### src/rtl/divider_pkg.sv
// Shared types and constants for the iterative divider.
// Mode encodings, FSM states and operand helpers.
package divider_pkg;

  typedef enum logic [1:0] {
    MODE_DIV  = 2'b00,
    MODE_DIVU = 2'b01,
    MODE_REM  = 2'b10,
    MODE_REMU = 2'b11
  } mode_e;

  typedef enum logic [1:0] {
    IDLE,
    CALC,
    FIX,
    SPECIAL
  } state_e;

  localparam int DIV_STEPS = 32;
  localparam int DIV_LAT   = 34;

  // DIV and REM interpret operands as two's complement
  function automatic logic is_signed(logic [1:0] m);
    return !m[0];
  endfunction

  // magnitude of v when treated as signed, else v itself
  function automatic logic [31:0] mag(logic [31:0] v, logic s);
    return (s && v[31]) ? -v : v;
  endfunction

endpackage

### src/rtl/divider_if.sv
// Request/response bundle of the divider.
// master = issuing pipeline, slave = divider.
interface divider_if #(
  parameter int TAG_W = 4
);
  logic             valid_i;
  logic             ready_o;
  logic [31:0]      op1;
  logic [31:0]      op2;
  logic [1:0]       mode;
  logic [TAG_W-1:0] tag_i;
  logic             flush_i;
  logic             valid_o;
  logic [31:0]      result_o;
  logic [TAG_W-1:0] tag_o;

  modport master (
    output valid_i, op1, op2, mode, tag_i, flush_i,
    input  ready_o, valid_o, result_o, tag_o
  );

  modport slave (
    input  valid_i, op1, op2, mode, tag_i, flush_i,
    output ready_o, valid_o, result_o, tag_o
  );
endinterface

### src/rtl/divider_div_step.sv
// One restoring radix-2 iteration on {rem, quo}.
// Shifts, trial-subtracts, and sets the quotient bit.
module div_step (
  input  logic [63:0] acc,
  input  logic [31:0] dvsr,
  output logic [63:0] nxt
);
  logic [32:0] part;
  logic [32:0] trial;

  // borrow in bit 32 means the trial did not fit: restore
  always_comb begin
    part  = acc[63:31];
    trial = part - {1'b0, dvsr};
    if (trial[32]) nxt = {acc[62:0], 1'b0};
    else           nxt = {trial[31:0], acc[30:0], 1'b1};
  end
endmodule

### src/rtl/divider.sv
// Multi-cycle 32-bit integer divider with tag and flush.
// FSM: IDLE -> CALC (32 steps) -> FIX, or IDLE -> SPECIAL.
module divider
  import divider_pkg::*;
#(
  parameter int TAG_W = 4
) (
  input logic      clk,
  input logic      rst_n,
  divider_if.slave bus
);
  state_e           state;
  logic [4:0]       cnt;
  logic [63:0]      rq;
  logic [63:0]      rq_nxt;
  logic [31:0]      dvsr;
  logic             rem_q;
  logic             neg_q;
  logic             neg_r;
  logic [TAG_W-1:0] tag_q;

  logic        sgn;
  logic        div0;
  logic        ovf;
  logic        accept;
  logic [31:0] spec_res;
  logic [31:0] fix_res;

  assign bus.ready_o = (state == IDLE);
  assign accept = bus.valid_i && bus.ready_o
               && !bus.flush_i;

  div_step u_step (
    .acc  (rq),
    .dvsr (dvsr),
    .nxt  (rq_nxt)
  );

  // classify request and pick the short-path result
  always_comb begin
    sgn  = is_signed(bus.mode);
    div0 = (bus.op2 == 32'h0);
    ovf  = sgn && (bus.op1 == 32'h8000_0000)
        && (bus.op2 == 32'hFFFF_FFFF);
    spec_res = 32'h0;
    if (div0)
      spec_res = bus.mode[1] ? bus.op1 : 32'hFFFF_FFFF;
    else
      spec_res = bus.mode[1] ? 32'h0 : 32'h8000_0000;
  end

  // restore signs on the finished quotient/remainder
  always_comb begin
    fix_res = 32'h0;
    if (rem_q)
      fix_res = neg_r ? -rq[63:32] : rq[63:32];
    else
      fix_res = neg_q ? -rq[31:0] : rq[31:0];
  end

  // control FSM and datapath registers
  always_ff @(posedge clk or negedge rst_n) begin
    if (!rst_n) begin
      state        <= IDLE;
      cnt          <= 5'd0;
      rq           <= 64'h0;
      dvsr         <= 32'h0;
      rem_q        <= 1'b0;
      neg_q        <= 1'b0;
      neg_r        <= 1'b0;
      tag_q        <= '0;
      bus.valid_o  <= 1'b0;
      bus.result_o <= 32'h0;
      bus.tag_o    <= '0;
    end else if (bus.flush_i) begin
      state       <= IDLE;
      cnt         <= 5'd0;
      bus.valid_o <= 1'b0;
    end else begin
      bus.valid_o <= 1'b0;
      unique case (state)
        IDLE: begin
          if (accept) begin
            tag_q <= bus.tag_i;
            rem_q <= bus.mode[1];
            neg_q <= sgn && (bus.op1[31] ^ bus.op2[31]);
            neg_r <= sgn && bus.op1[31];
            dvsr  <= mag(bus.op2, sgn);
            cnt   <= 5'd0;
            if (div0 || ovf) begin
              rq    <= {32'h0, spec_res};
              state <= SPECIAL;
            end else begin
              rq    <= {32'h0, mag(bus.op1, sgn)};
              state <= CALC;
            end
          end
        end
        CALC: begin
          rq  <= rq_nxt;
          cnt <= cnt + 5'd1;
          if (cnt == 5'(DIV_STEPS - 1))
            state <= FIX;
        end
        FIX: begin
          bus.result_o <= fix_res;
          bus.tag_o    <= tag_q;
          bus.valid_o  <= 1'b1;
          state        <= IDLE;
        end
        SPECIAL: begin
          bus.result_o <= rq[31:0];
          bus.tag_o    <= tag_q;
          bus.valid_o  <= 1'b1;
          state        <= IDLE;
        end
        default: state <= IDLE;
      endcase
    end
  end
endmodule

### src/flat_wrapper.sv
// flat-port wrapper written by rule: the top's interface ports become plain ports
module divider_flat import divider_pkg::*;
#(
  parameter int TAG_W = 4
)
  (clk, rst_n, bus_valid_i, bus_op1, bus_op2, bus_mode, bus_tag_i, bus_flush_i, bus_ready_o, bus_valid_o, bus_result_o, bus_tag_o);
  divider_if #(.TAG_W(TAG_W)) bus_i ();
  input logic clk;
  input logic rst_n;
  input wire logic [$bits(bus_i.valid_i)-1:0] bus_valid_i;
  input wire logic [$bits(bus_i.op1)-1:0] bus_op1;
  input wire logic [$bits(bus_i.op2)-1:0] bus_op2;
  input wire logic [$bits(bus_i.mode)-1:0] bus_mode;
  input wire logic [$bits(bus_i.tag_i)-1:0] bus_tag_i;
  input wire logic [$bits(bus_i.flush_i)-1:0] bus_flush_i;
  output wire logic [$bits(bus_i.ready_o)-1:0] bus_ready_o;
  output wire logic [$bits(bus_i.valid_o)-1:0] bus_valid_o;
  output wire logic [$bits(bus_i.result_o)-1:0] bus_result_o;
  output wire logic [$bits(bus_i.tag_o)-1:0] bus_tag_o;
  assign bus_i.valid_i = bus_valid_i;
  assign bus_i.op1 = bus_op1;
  assign bus_i.op2 = bus_op2;
  assign bus_i.mode = bus_mode;
  assign bus_i.tag_i = bus_tag_i;
  assign bus_i.flush_i = bus_flush_i;
  assign bus_ready_o = bus_i.ready_o;
  assign bus_valid_o = bus_i.valid_o;
  assign bus_result_o = bus_i.result_o;
  assign bus_tag_o = bus_i.tag_o;
  divider #(.TAG_W(TAG_W)) u_core (.clk(clk), .rst_n(rst_n), .bus(bus_i));
endmodule
### config.mk
export PLATFORM = ihp-sg13g2
export DESIGN_NAME = divider_flat
export DESIGN_NICKNAME = d
export VERILOG_FILES = /design/src/rtl/divider_pkg.sv /design/src/rtl/divider_if.sv /design/src/rtl/divider_div_step.sv /design/src/rtl/divider.sv /design/src/flat_wrapper.sv
export SDC_FILE = /design/constraint.sdc
export NUM_CORES = 1
export LEC_CHECK = 0
export BUFFER_PORTS_ARGS = -buffer_cell sg13g2_buf_2
export CAP_MARGIN = 20
export CORE_MARGIN = 25
export CORE_UTILIZATION = 45
export CTS_CLUSTER_DIAMETER = 100
export CTS_CLUSTER_SIZE = 5
export DETAILED_ROUTE_END_ITERATION = 8
export HOLD_SLACK_MARGIN = 0.12
export PLACE_DENSITY = 0.64
export REMOVE_ABC_BUFFERS = 1
export SLEW_MARGIN = 20
export SYNTH_ARGS = -nofsm -noshare
export SYNTH_HDL_FRONTEND = slang
export SYNTH_SLANG_ARGS = --single-unit
export TNS_END_PERCENT = 50
### constraint.sdc
create_clock -name clk -period 2.8 [get_ports clk]
set_input_delay 0.28 -clock clk [delete_from_list [all_inputs] [get_ports clk]]
set_output_delay 0.28 -clock clk [all_outputs]
set_load 0.005 [all_outputs]
# == Word level (Yosys, flattened, before mapping) ==
# Cells that the tools add are included.
# totals
register_bits,147
in_bits,74
# op_classes
n_addsub,6
eq_ne,9
mux,23
bitwise_logic,2
reduce_logical,22
# op_table
op,n
$mux 32,9
$mux 64,2
$neg 32->32,4
$pmux 64 s2,1
$eq 32x32->1 const B,2
$pmux 32 s2,1
$sub 33x32->33,1
$logic_not 32->1,1
$mux 5,2
$pmux 5 s2,1
$mux 2,4
$reduce_and 2->1,4
$logic_and 1x1->1,7
$pmux 2 s3,1
$reduce_and 3->1,2
$add 5x1->5 const B,1
$eq 5x5->1 const B,1
$eq 2x2->1 const B,2
$reduce_bool 2->1,2
$ne 3x2->1 const B,1
$ne 3x3->1 const B,1
$reduce_bool 3->1,1
$eq 2x1->1 const B,1
$logic_not 1->1,2
other kinds (7),8

# == Longest topological paths before layout ==
# Gate-level depths: netlist of run 1.
# logic_depth
word_depth,8
mapped_depth,17
ltp_nobuf,12

# == By module ==
# From an unflattened synthesis of run 1, not the netlist that was laid out.
# unflattened
hier_cells,2177
area_unflattened_um2,26912.3
# modules_own_cells
mod,instances,cells_per_inst,area_per_inst_um2
divider,1,1297,18171.1
div_step,1,880,8741.2

# == Worst setup path before layout of run 1 ==
# No wires, ideal clock.
# synth_path
path_type,register -> register
start,reg u_core.rq[34]
end,"reg, netlist name u_core.bus.result_o[30]"
arrival_ps,2244
t_required_ps,2660
path_slack_ps,417
path_stages_with_launch,17
period_less_slack_ps,2383
path_cell_list,dfrbpq_1 > buf_8 > or4_1 > buf_2 > nor4_2 > nand3b_1 > or4_1 > buf_4 > or4_1 > buf_4 > or4_1 > or3_1 > nand3b_1 > and3_1 > o21ai_1 > o21ai_1 > a221oi_1
# synth_via
elab_chain_cells,4
# synth_lines
item,line,text
"start, declared",divider.sv:14,logic [63:0] rq;
"start signal, assigned",divider.sv:91,"rq <= {32'h0, spec_res};"
"start signal, assigned",divider.sv:94,"rq <= {32'h0, mag(bus.op1, sgn)};"
"start signal, assigned",divider.sv:100,rq <= rq_nxt;
$neg 32->32,divider.sv:56,fix_res = neg_r ? -rq[63:32] : rq[63:32];
$mux 32,divider.sv:56,
$mux 32,divider.sv:55,if (rem_q)
$pmux 32 s2,divider.sv:81,unique case (state)
# Every way passes these cells.
# A chain may end at the register's enable or synchronous reset.

# == Worst setup path after layout of run 1 ==
# layout_path
start,in bus_op1[3]
end,reg u_core.rq[4]
# layout_via
elab_chain_cells,7
elab_cells_between_ends,9
cone_classes,1 x add/sub; 1 x eq/ne; 4 x mux; 3 x reduce/logical
# layout_lines
item,line,text
"start, declared",flat_wrapper.sv:11,input wire logic [$bits(bus_i.op1)-1:0] bus_op1;
branches (longest 4 deep; another with $neg 32->32),-,
$mux 32 *,divider.sv:90,if (div0 || ovf) begin
$mux 64 *,divider.sv:83,if (accept) begin
$pmux 64 s2 *,divider.sv:81,
# Mark *: on every way between the ends. The select of a mux whose other input is x is not followed.

==> metrics.cfg, run 1 <==
[run_status]
status = finished with violations
violations = fanout limit

[sta]
setup_viol = 0
fin_crit_sh_pct = 95.0
maxSlewViolCount = 0
relSlewSlack_pct = 80.0
rsz0062_at_grt = false
hold_slack_ns = 0.146
drv_fanout = 1
fin_skew_ns = 0.0259
fmax_mhz = 376
min_period_ns = 2.66
max_slew.worst_pin.slew_ns = 0.501
hold_violations = 0

[grt]
grt_start_max_net_pins = 17
antenna_found_initial = 0
track_usage_pct = 8.94
grt_pass1_vias = 11100
grt_first_pass_wirelength_um = 73300
grt_overflow = 0

[synth]
syn_area_sq_mm = 0.0205
yosysMostFrequentCell = o21ai_1
yosys_warnings = 1
yosys-top-cells-area = dfrbpq_1 (35%), o21ai_1 (9.7%), xnor2_1 (7.3%)
synth_top_area_share_pct = 35.1
synth_commonest_cells = o21ai_1 (219), nand2_1 (172), dfrbpq_1 (147), buf_1 (126), nor2_1 (123)
syn_avg_cell_area_sq_um = 13.3
synthCells = 1539
ys_ff_latch = 147
synthFlopType = dfrbpq_1
ys_types = 32
seq_area_frac_synth_pct = 35.1
synth_top_area_cell = dfrbpq_1

[detailed_routing]
wl_per_cell_um = 27.2
via_per_inst = 6.40
drt_iter0_markers = 813
drt-metal2-wl_um = 22900
wl_metal3_um = 22500
vias = 11100
drt-total-wl_um = 47100
metal4RoutedLength_um = 1690
postRouteAntennaNets = 0
drc = 0
first_pass_iters = 4

[layout]
diodes = 0
multiInputGateArea_sq_mm = 0.0118
fin_nets = 1796
register_area_sq_mm = 0.00720
finalCoreUtilization_pct = 52.1
fillers = 2640
fin_cells = 1733
syn2layout_area_growth_pct = 14.3
drive_gt1_share_pct = 10.4

[hold_path]
holdCritPathClass = in2reg
worstHoldPathCells = 3
hp-start = bus_op2[16]
min_to = u_core.dvsr[16]

[clock_network]
htree_levels = 5
clock-sinks = 147
cts_buffers = 49
clkTransAtPathRegs_ns = 0.03
cts_tree = done
clk_latency_ns = 0.38
cts_max_path_buffers = 3
clockRootBuffer = buf_8

[floorplanning]
chipHeight_um = 263
core_area_sq_mm = 0.0450
n_tap_cell = 0
ios = 112
initial_core_util_pct = 45.6
die_w_um = 263
rows = 56
die_area_sq_mm = 0.0694

[critical_path]
crit_required_ns = 3.06
startpoint_type = input port
reg2reg_from = u_core.rq[33]
worst-path-max-fanout = 8
rrSetupSlack_ns = 0.20
r2r.worst_path.cells = 13
endpoint_kind = flip-flop
crit_type = in2reg
critPathArrivalTime_ns = 2.92
timing.rr.end = u_core.bus.result_o[30]

[placement]
gp_congestion = 0.537
hpwl_um = 37700
portBuffers = 111
placed_cells = 1651

[power]
ir_worst_vdd_v = 0.00792
pwr_density_cell_mw_per_mm2 = 460
p_leak_uw = 1.47

[job]
drv_cap = 0

## logic make-up (layout without fill, tap and decap cells)
group	Yosys count	count (layout)	share of synthesized area [%]
AOI/OAI and AO/OA	391	391	18.7
DFF	147	147	35.1
buffers and inverters	218	412	7.60
xor gates and xnor gates	141	141	9.98
and+or+nand+nor	623	623	26.9
muxes	19	19	1.68
## registers in the layout, indices dropped and copies added (netlist names)
register             count
u_core.bus.tag_o         4
u_core.state             2
u_core.cnt               5
u_core.neg_r             1
u_core.rq               64
u_core.bus.valid_o       1
u_core.tag_q             4
u_core.dvsr             32
u_core.bus.result_o     32
u_core.rem_q             1
u_core.neg_q             1
## layer usage
layer	part of all wire, %	GRT usage [%]	up-vias
Metal5	0.10	0	-
Metal2	49	20.9	5100
Metal3	48	15.2	249
Metal1	-	-	5730
Metal4	3.6	0.262	6
## repair_timing
item,4_1_cts,5_1_grt
resized for setup,0,2
setup buffers,0,0
hold endpoints to repair,8,12
endpoints found under the setup margin,0,26
hold buffers,8,12
## worst max-delay path, stage by stage
cell           delay, ns
dlygate4sd3_1       0.36
buf_2               0.09
or4_1               0.22
nor4_2              0.19
nand3_1             0.20
or4_1               0.23
or3_1               0.18
or3_1               0.21
nor4_2              0.24
and4_1              0.24
nor2_1              0.13
buf_1               0.18
a21oi_1             0.10
o21ai_1             0.07
## stage by stage
stage	total power [uW]	setup slack (ns)	instance area [sq um]	setup TNS (ns)
after floorplan	6880	-0.256	19300	-2.77
after global placement	8160	0.108	21500	0
after detailed placement	8240	0.0215	21500	0
after CTS	10800	0.0399	23200	0
after global routing	11500	0.0220	23400	0
final	10800	0.140	23400	0
## cells in the final DEF, fill, tap and decap left out, types with 32 or more instances in the layout
| cell | n |
|---|---|
| o21ai_1 | 219 |
| nor2b_1 | 40 |
| a221oi_1 | 32 |
| nand2_1 | 172 |
| inv_1 | 83 |
| xnor2_1 | 103 |
| nor3_1 | 56 |
| dfrbpq_1 | 147 |
| a21oi_1 | 96 |
| xor2_1 | 38 |
| buf_1 | 134 |
| buf_2 | 119 |
| nand2b_1 | 56 |
| buf_8 | 37 |
| nor2_1 | 123 |
## worst max path at each step
stage,startpoint,endpoint,depth (start not counted)
2_1_floorplan,u_core.state[0],u_core.rq[27],6
3_3_place_gp,bus_op2[1],u_core.rq[22],14
3_5_place_dp,bus_op2[1],u_core.rq[22],14
4_1_cts,bus_op2[0],u_core.rq[6],15
5_1_grt,bus_op2[0],u_core.rq[22],15
6_report,bus_op1[3],u_core.rq[4],14
## power breakdown
group | total [uW] | switching (uW) | internal [uW]
registers | 4530 | 577 | 3950
clock network | 2490 | 786 | 1710
logic | 3740 | 2170 | 1570
## final cells by class
type	instances	area share [%]
Multi-Input combinational cell	1174	50.2
Timing Repair Buffer	280	10.7
Sequential cell	147	30.7
Clock buffer	49	6.42
Clock inverter	13	0.302
Inverter	70	1.63
(Power assumes the default switching activity.)
==> run 2: changes to the inputs <==
--- a/config.mk
+++ b/config.mk
@@ -5,6 +5,7 @@
 export SDC_FILE = /design/constraint.sdc
 export NUM_CORES = 1
 export LEC_CHECK = 0
+export ABC_AREA = 1
 export BUFFER_PORTS_ARGS = -buffer_cell sg13g2_buf_2
 export CAP_MARGIN = 20
 export CORE_MARGIN = 25
@@ -13,7 +14,7 @@
 export CTS_CLUSTER_SIZE = 5
 export DETAILED_ROUTE_END_ITERATION = 8
 export HOLD_SLACK_MARGIN = 0.12
-export PLACE_DENSITY = 0.64
+export PLACE_DENSITY = 0.63
 export REMOVE_ABC_BUFFERS = 1
 export SLEW_MARGIN = 20
 export SYNTH_ARGS = -nofsm -noshare
==> run 2 against run 1 <==
  * The run ends with fanout limit, setup timing unresolved
  * Via count grew 15%
  * Register-to-register slack lost 0.60 ns
  * Highest routed layer unchanged
  * Design area grew 13%
  * Final cell count grew 29%
  * Worst setup slack lost 0.54 ns
  * Non-clock buffer count grew 320
  * Synthesized cell count grew 7.9%
  * Wire length grew 8.8%
  * First-iteration DRC count shrank 16%
  * Maximum frequency shrank 17%
  * Power grew 17%
  * Die area grew 1.2%
==> metrics.cfg, run 2 <==
[run_status]
status = finished with violations  ; unchanged
violations = fanout limit, setup timing  ; was fanout limit

[clock_network]
clockRootBuffer = buf_8  ; unchanged
cts_max_path_buffers = 3  ; unchanged
htree_levels = 5  ; unchanged
clk_latency_ns = 0.38  ; about the same
cts_tree = done  ; unchanged
clock-sinks = 147  ; unchanged
clkTransAtPathRegs_ns = 0.03  ; about the same
cts_buffers = 49  ; unchanged

[floorplanning]
rows = 56  ; unchanged
die_area_sq_mm = 0.0703  ; was 0.0694 sq mm
chipHeight_um = 265  ; was 263 um
n_tap_cell = 0  ; unchanged
ios = 112  ; unchanged
initial_core_util_pct = 45.8  ; was 45.6%
core_area_sq_mm = 0.0454  ; was 0.0450 sq mm
die_w_um = 265  ; was 263 um

[layout]
layout_commonest_cell = buf_1  ; was o21ai_1
largest_reg_flops = 64  ; unchanged
syn2layout_area_growth_pct = 27.7  ; was 14.3%
drive_gt1_share_pct = 16.0  ; was 10.4%
finalCoreUtilization_pct = 58.5  ; was 52.1%
fin_nets = 2293  ; was 1796
top_register = u_core.rq  ; unchanged
reg_top3 = u_core.rq: 64 flops, u_core.bus.result_o: 32 flops, u_core.dvsr: 32 flops  ; unchanged
final_cell_mix = buf_1 (439), nand2_1 (226), nand3_1 (213), o21ai_1 (197), inv_1 (190)  ; was o21ai_1 (219), nand2_1 (172), dfrbpq_1 (147), buf_1 (134), nor2_1 (123)
fin_cells = 2230  ; was 1733
diodes = 0  ; unchanged
fillers = 2587  ; was 2640

[critical_path]
crit_required_ns = 3.05  ; was 3.06 ns
endpoint_kind = flip-flop  ; unchanged
cp_slowest_cell = dfrbpq_1  ; was dlygate4sd3_1
critPathBufInv = 31  ; was 3
r2r.worst_path.cells = 40  ; was 13
critical-path-max-stage-delay_ns = 0.21  ; was 0.36 ns
critical-path-top-delay-family = buffers and inverters  ; was simple AND/OR/NAND/NOR gates
crit_type = reg2reg  ; was in2reg
crit_cells = 40  ; was 14
critPathArrivalTime_ns = 3.45  ; was 2.92 ns
startpoint_type = flip-flop  ; was input port
cpMostUsedCell = buf_1
worst-path-max-fanout = 3  ; was 8

[synth]
yosysMostFrequentCell = nand2_1  ; was o21ai_1
ys_ff_latch = 147  ; unchanged
yosys_warnings = 1  ; unchanged
yosys-top-cells-area = dfrbpq_1 (35%), nand3_1 (9.3%), nand2_1 (9.2%)  ; was dfrbpq_1 (35%), o21ai_1 (9.7%), xnor2_1 (7.3%)
synth_top_area_share_pct = 34.6  ; was 35.1%
ys_types = 34  ; was 32
synthFlopType = dfrbpq_1  ; unchanged
syn_area_sq_mm = 0.0208  ; was 0.0205 sq mm
seq_area_frac_synth_pct = 34.6  ; was 35.1%
syn_avg_cell_area_sq_um = 12.5  ; was 13.3 sq um
synthCells = 1661  ; was 1539
synth_top_area_cell = dfrbpq_1  ; unchanged
synth_commonest_cells = nand2_1 (263), nand3_1 (213), o21ai_1 (197), inv_1 (181), dfrbpq_1 (147)  ; was o21ai_1 (219), nand2_1 (172), dfrbpq_1 (147), buf_1 (126), nor2_1 (123)

[sta]
fin_skew_ns = 0.00954  ; was 0.0259 ns
fmax_mhz = 313  ; was 376 MHz
maxSlewViolCount = 0  ; unchanged
hold_violations = 0  ; unchanged
max_slew.worst_pin.slew_ns = 0.415  ; was 0.501 ns
layout_setup_ws_ns = -0.398  ; was 0.140 ns
hold_slack_ns = 0.137  ; was 0.146 ns
setup_viol = 68  ; was 0
fin_crit_sh_pct = 114  ; was 95.0%
drv_fanout = 1  ; unchanged
rsz0062_at_grt = true  ; was false
min_period_ns = 3.20  ; was 2.66 ns
relSlewSlack_pct = 83.5  ; was 80.0%

[grt]
grt_start_max_net_pins = 17  ; unchanged
antenna_found_initial = 0  ; unchanged
grt_first_pass_wirelength_um = 77100  ; was 73300 um
track_usage_pct = 9.27  ; was 8.94%
grt_pass1_vias = 12200  ; was 11.1k
grt_overflow = 0  ; unchanged

[detailed_routing]
via_per_inst = 5.72  ; was 6.40
wl_per_cell_um = 23.0  ; was 27.2 um
vias = 12800  ; was 11.1k
first_pass_iters = 5  ; was 4
drc = 0  ; unchanged
postRouteAntennaNets = 0  ; unchanged
drt-total-wl_um = 51300  ; was 47100 um
drt_iter0_markers = 682  ; was 813

[placement]
hpwl_um = 38700  ; was 37700 um
placed_cells = 1997  ; was 1651
portBuffers = 111  ; unchanged
gp_congestion = 0.531  ; was 0.537

[hold_path]
holdCritPathClass = in2reg  ; unchanged
worstHoldPathCells = 3  ; unchanged

[power]
pwr_density_cell_mw_per_mm2 = 473  ; was 460 mW/mm^2
report.power.total_uw = 12600  ; was 10800 uW
p_leak_uw = 1.33  ; was 1.47 uW
ir_worst_vdd_v = 0.0289  ; was 0.00792 V

[job]
drv_cap = 0  ; unchanged

## run 2: path summary, 6_finish.rpt
kind                                        startpoint                endpoint  slack [ns]
worst min-delay path                       bus_op2[20]         u_core.dvsr[20]        0.14
worst max register to register          u_core.dvsr[2]           u_core.rq[36]       -0.40
min in group asynchronous                        rst_n           u_core.rq[32]        0.17
max in group asynchronous                        rst_n           u_core.rq[58]        1.86
worst max-delay path                    u_core.dvsr[2]           u_core.rq[36]       -0.40
worst min register to register  u_core.bus.result_o[1]  u_core.bus.result_o[1]        0.29
## run 2: cell type report
type | instances | area, sq um | area share [%]
sequential | 147 | 7210 | 27.1
clock buffer | 49 | 1500 | 5.66
clock inverter | 13 | 70.8 | 0.266
timing repair buffer | 600 | 5200 | 19.6
inverter | 207 | 1230 | 4.62
multi-input combinational | 1214 | 11400 | 42.8
## run 2: timing repair
action | in CTS | in global routing
hold endpoints to repair | 6 | 1
hold buffers | 6 | 1
pin swaps | 14 | 50
setup endpoints to repair | 69 | 73
resized for setup | 41 | 59
gates cloned | 0 | 0
setup buffers | 116 | 63
## run 2: worst register-to-register path: cells and delay by family (launching register included)
| kind | cells | stage delay, ns |
|---|---|---|
| AO/OA/AOI/OAI | 1 | 0.05 |
| buffers and inverters | 31 | 2.27 |
| flip-flops | 1 | 0.21 |
| AND/OR/NAND/NOR | 8 | 0.55 |
## run 2: metrics by stage
| stage | instance area [sq um] | setup slack [ns] | TNS [ns] |
|---|---|---|---|
| 6_report | 26600 | -0.398 | -10.18 |
| 5_1_grt | 26600 | -0.637 | -30.09 |
| 4_1_cts | 25900 | -0.126 | -3.10 |
| 3_3_place_gp | 23100 | -0.533 | -20.90 |
| 2_1_floorplan | 19600 | -1.88 | -98.32 |
| 3_5_place_dp | 23100 | -0.641 | -26.16 |
## run 2: logic make-up after synthesis
kind of cell,synth area share (%)
flip-flops,34.6
multiplexers,0.523
buffers and inverters,11.8
AND/OR/NAND/NOR,33.2
XOR/XNOR,4.25
AO/OA/AOI/OAI,15.7
## run 2: power breakdown
group	internal, uW	switching, uW
sequential	4170	547
clock	1710	808
combinational	2330	3010
total	8210	4360
## run 2: metal layers
layer	share of wire [%]	wire length [um]	GRT usage, %	up-vias
Metal1	-	-	-	6710
Metal2	50	25700	22.5	5593
Metal3	45	22900	15.1	441
Metal4	5.1	2610	0.217	6
Metal5	0.10	52	0	-
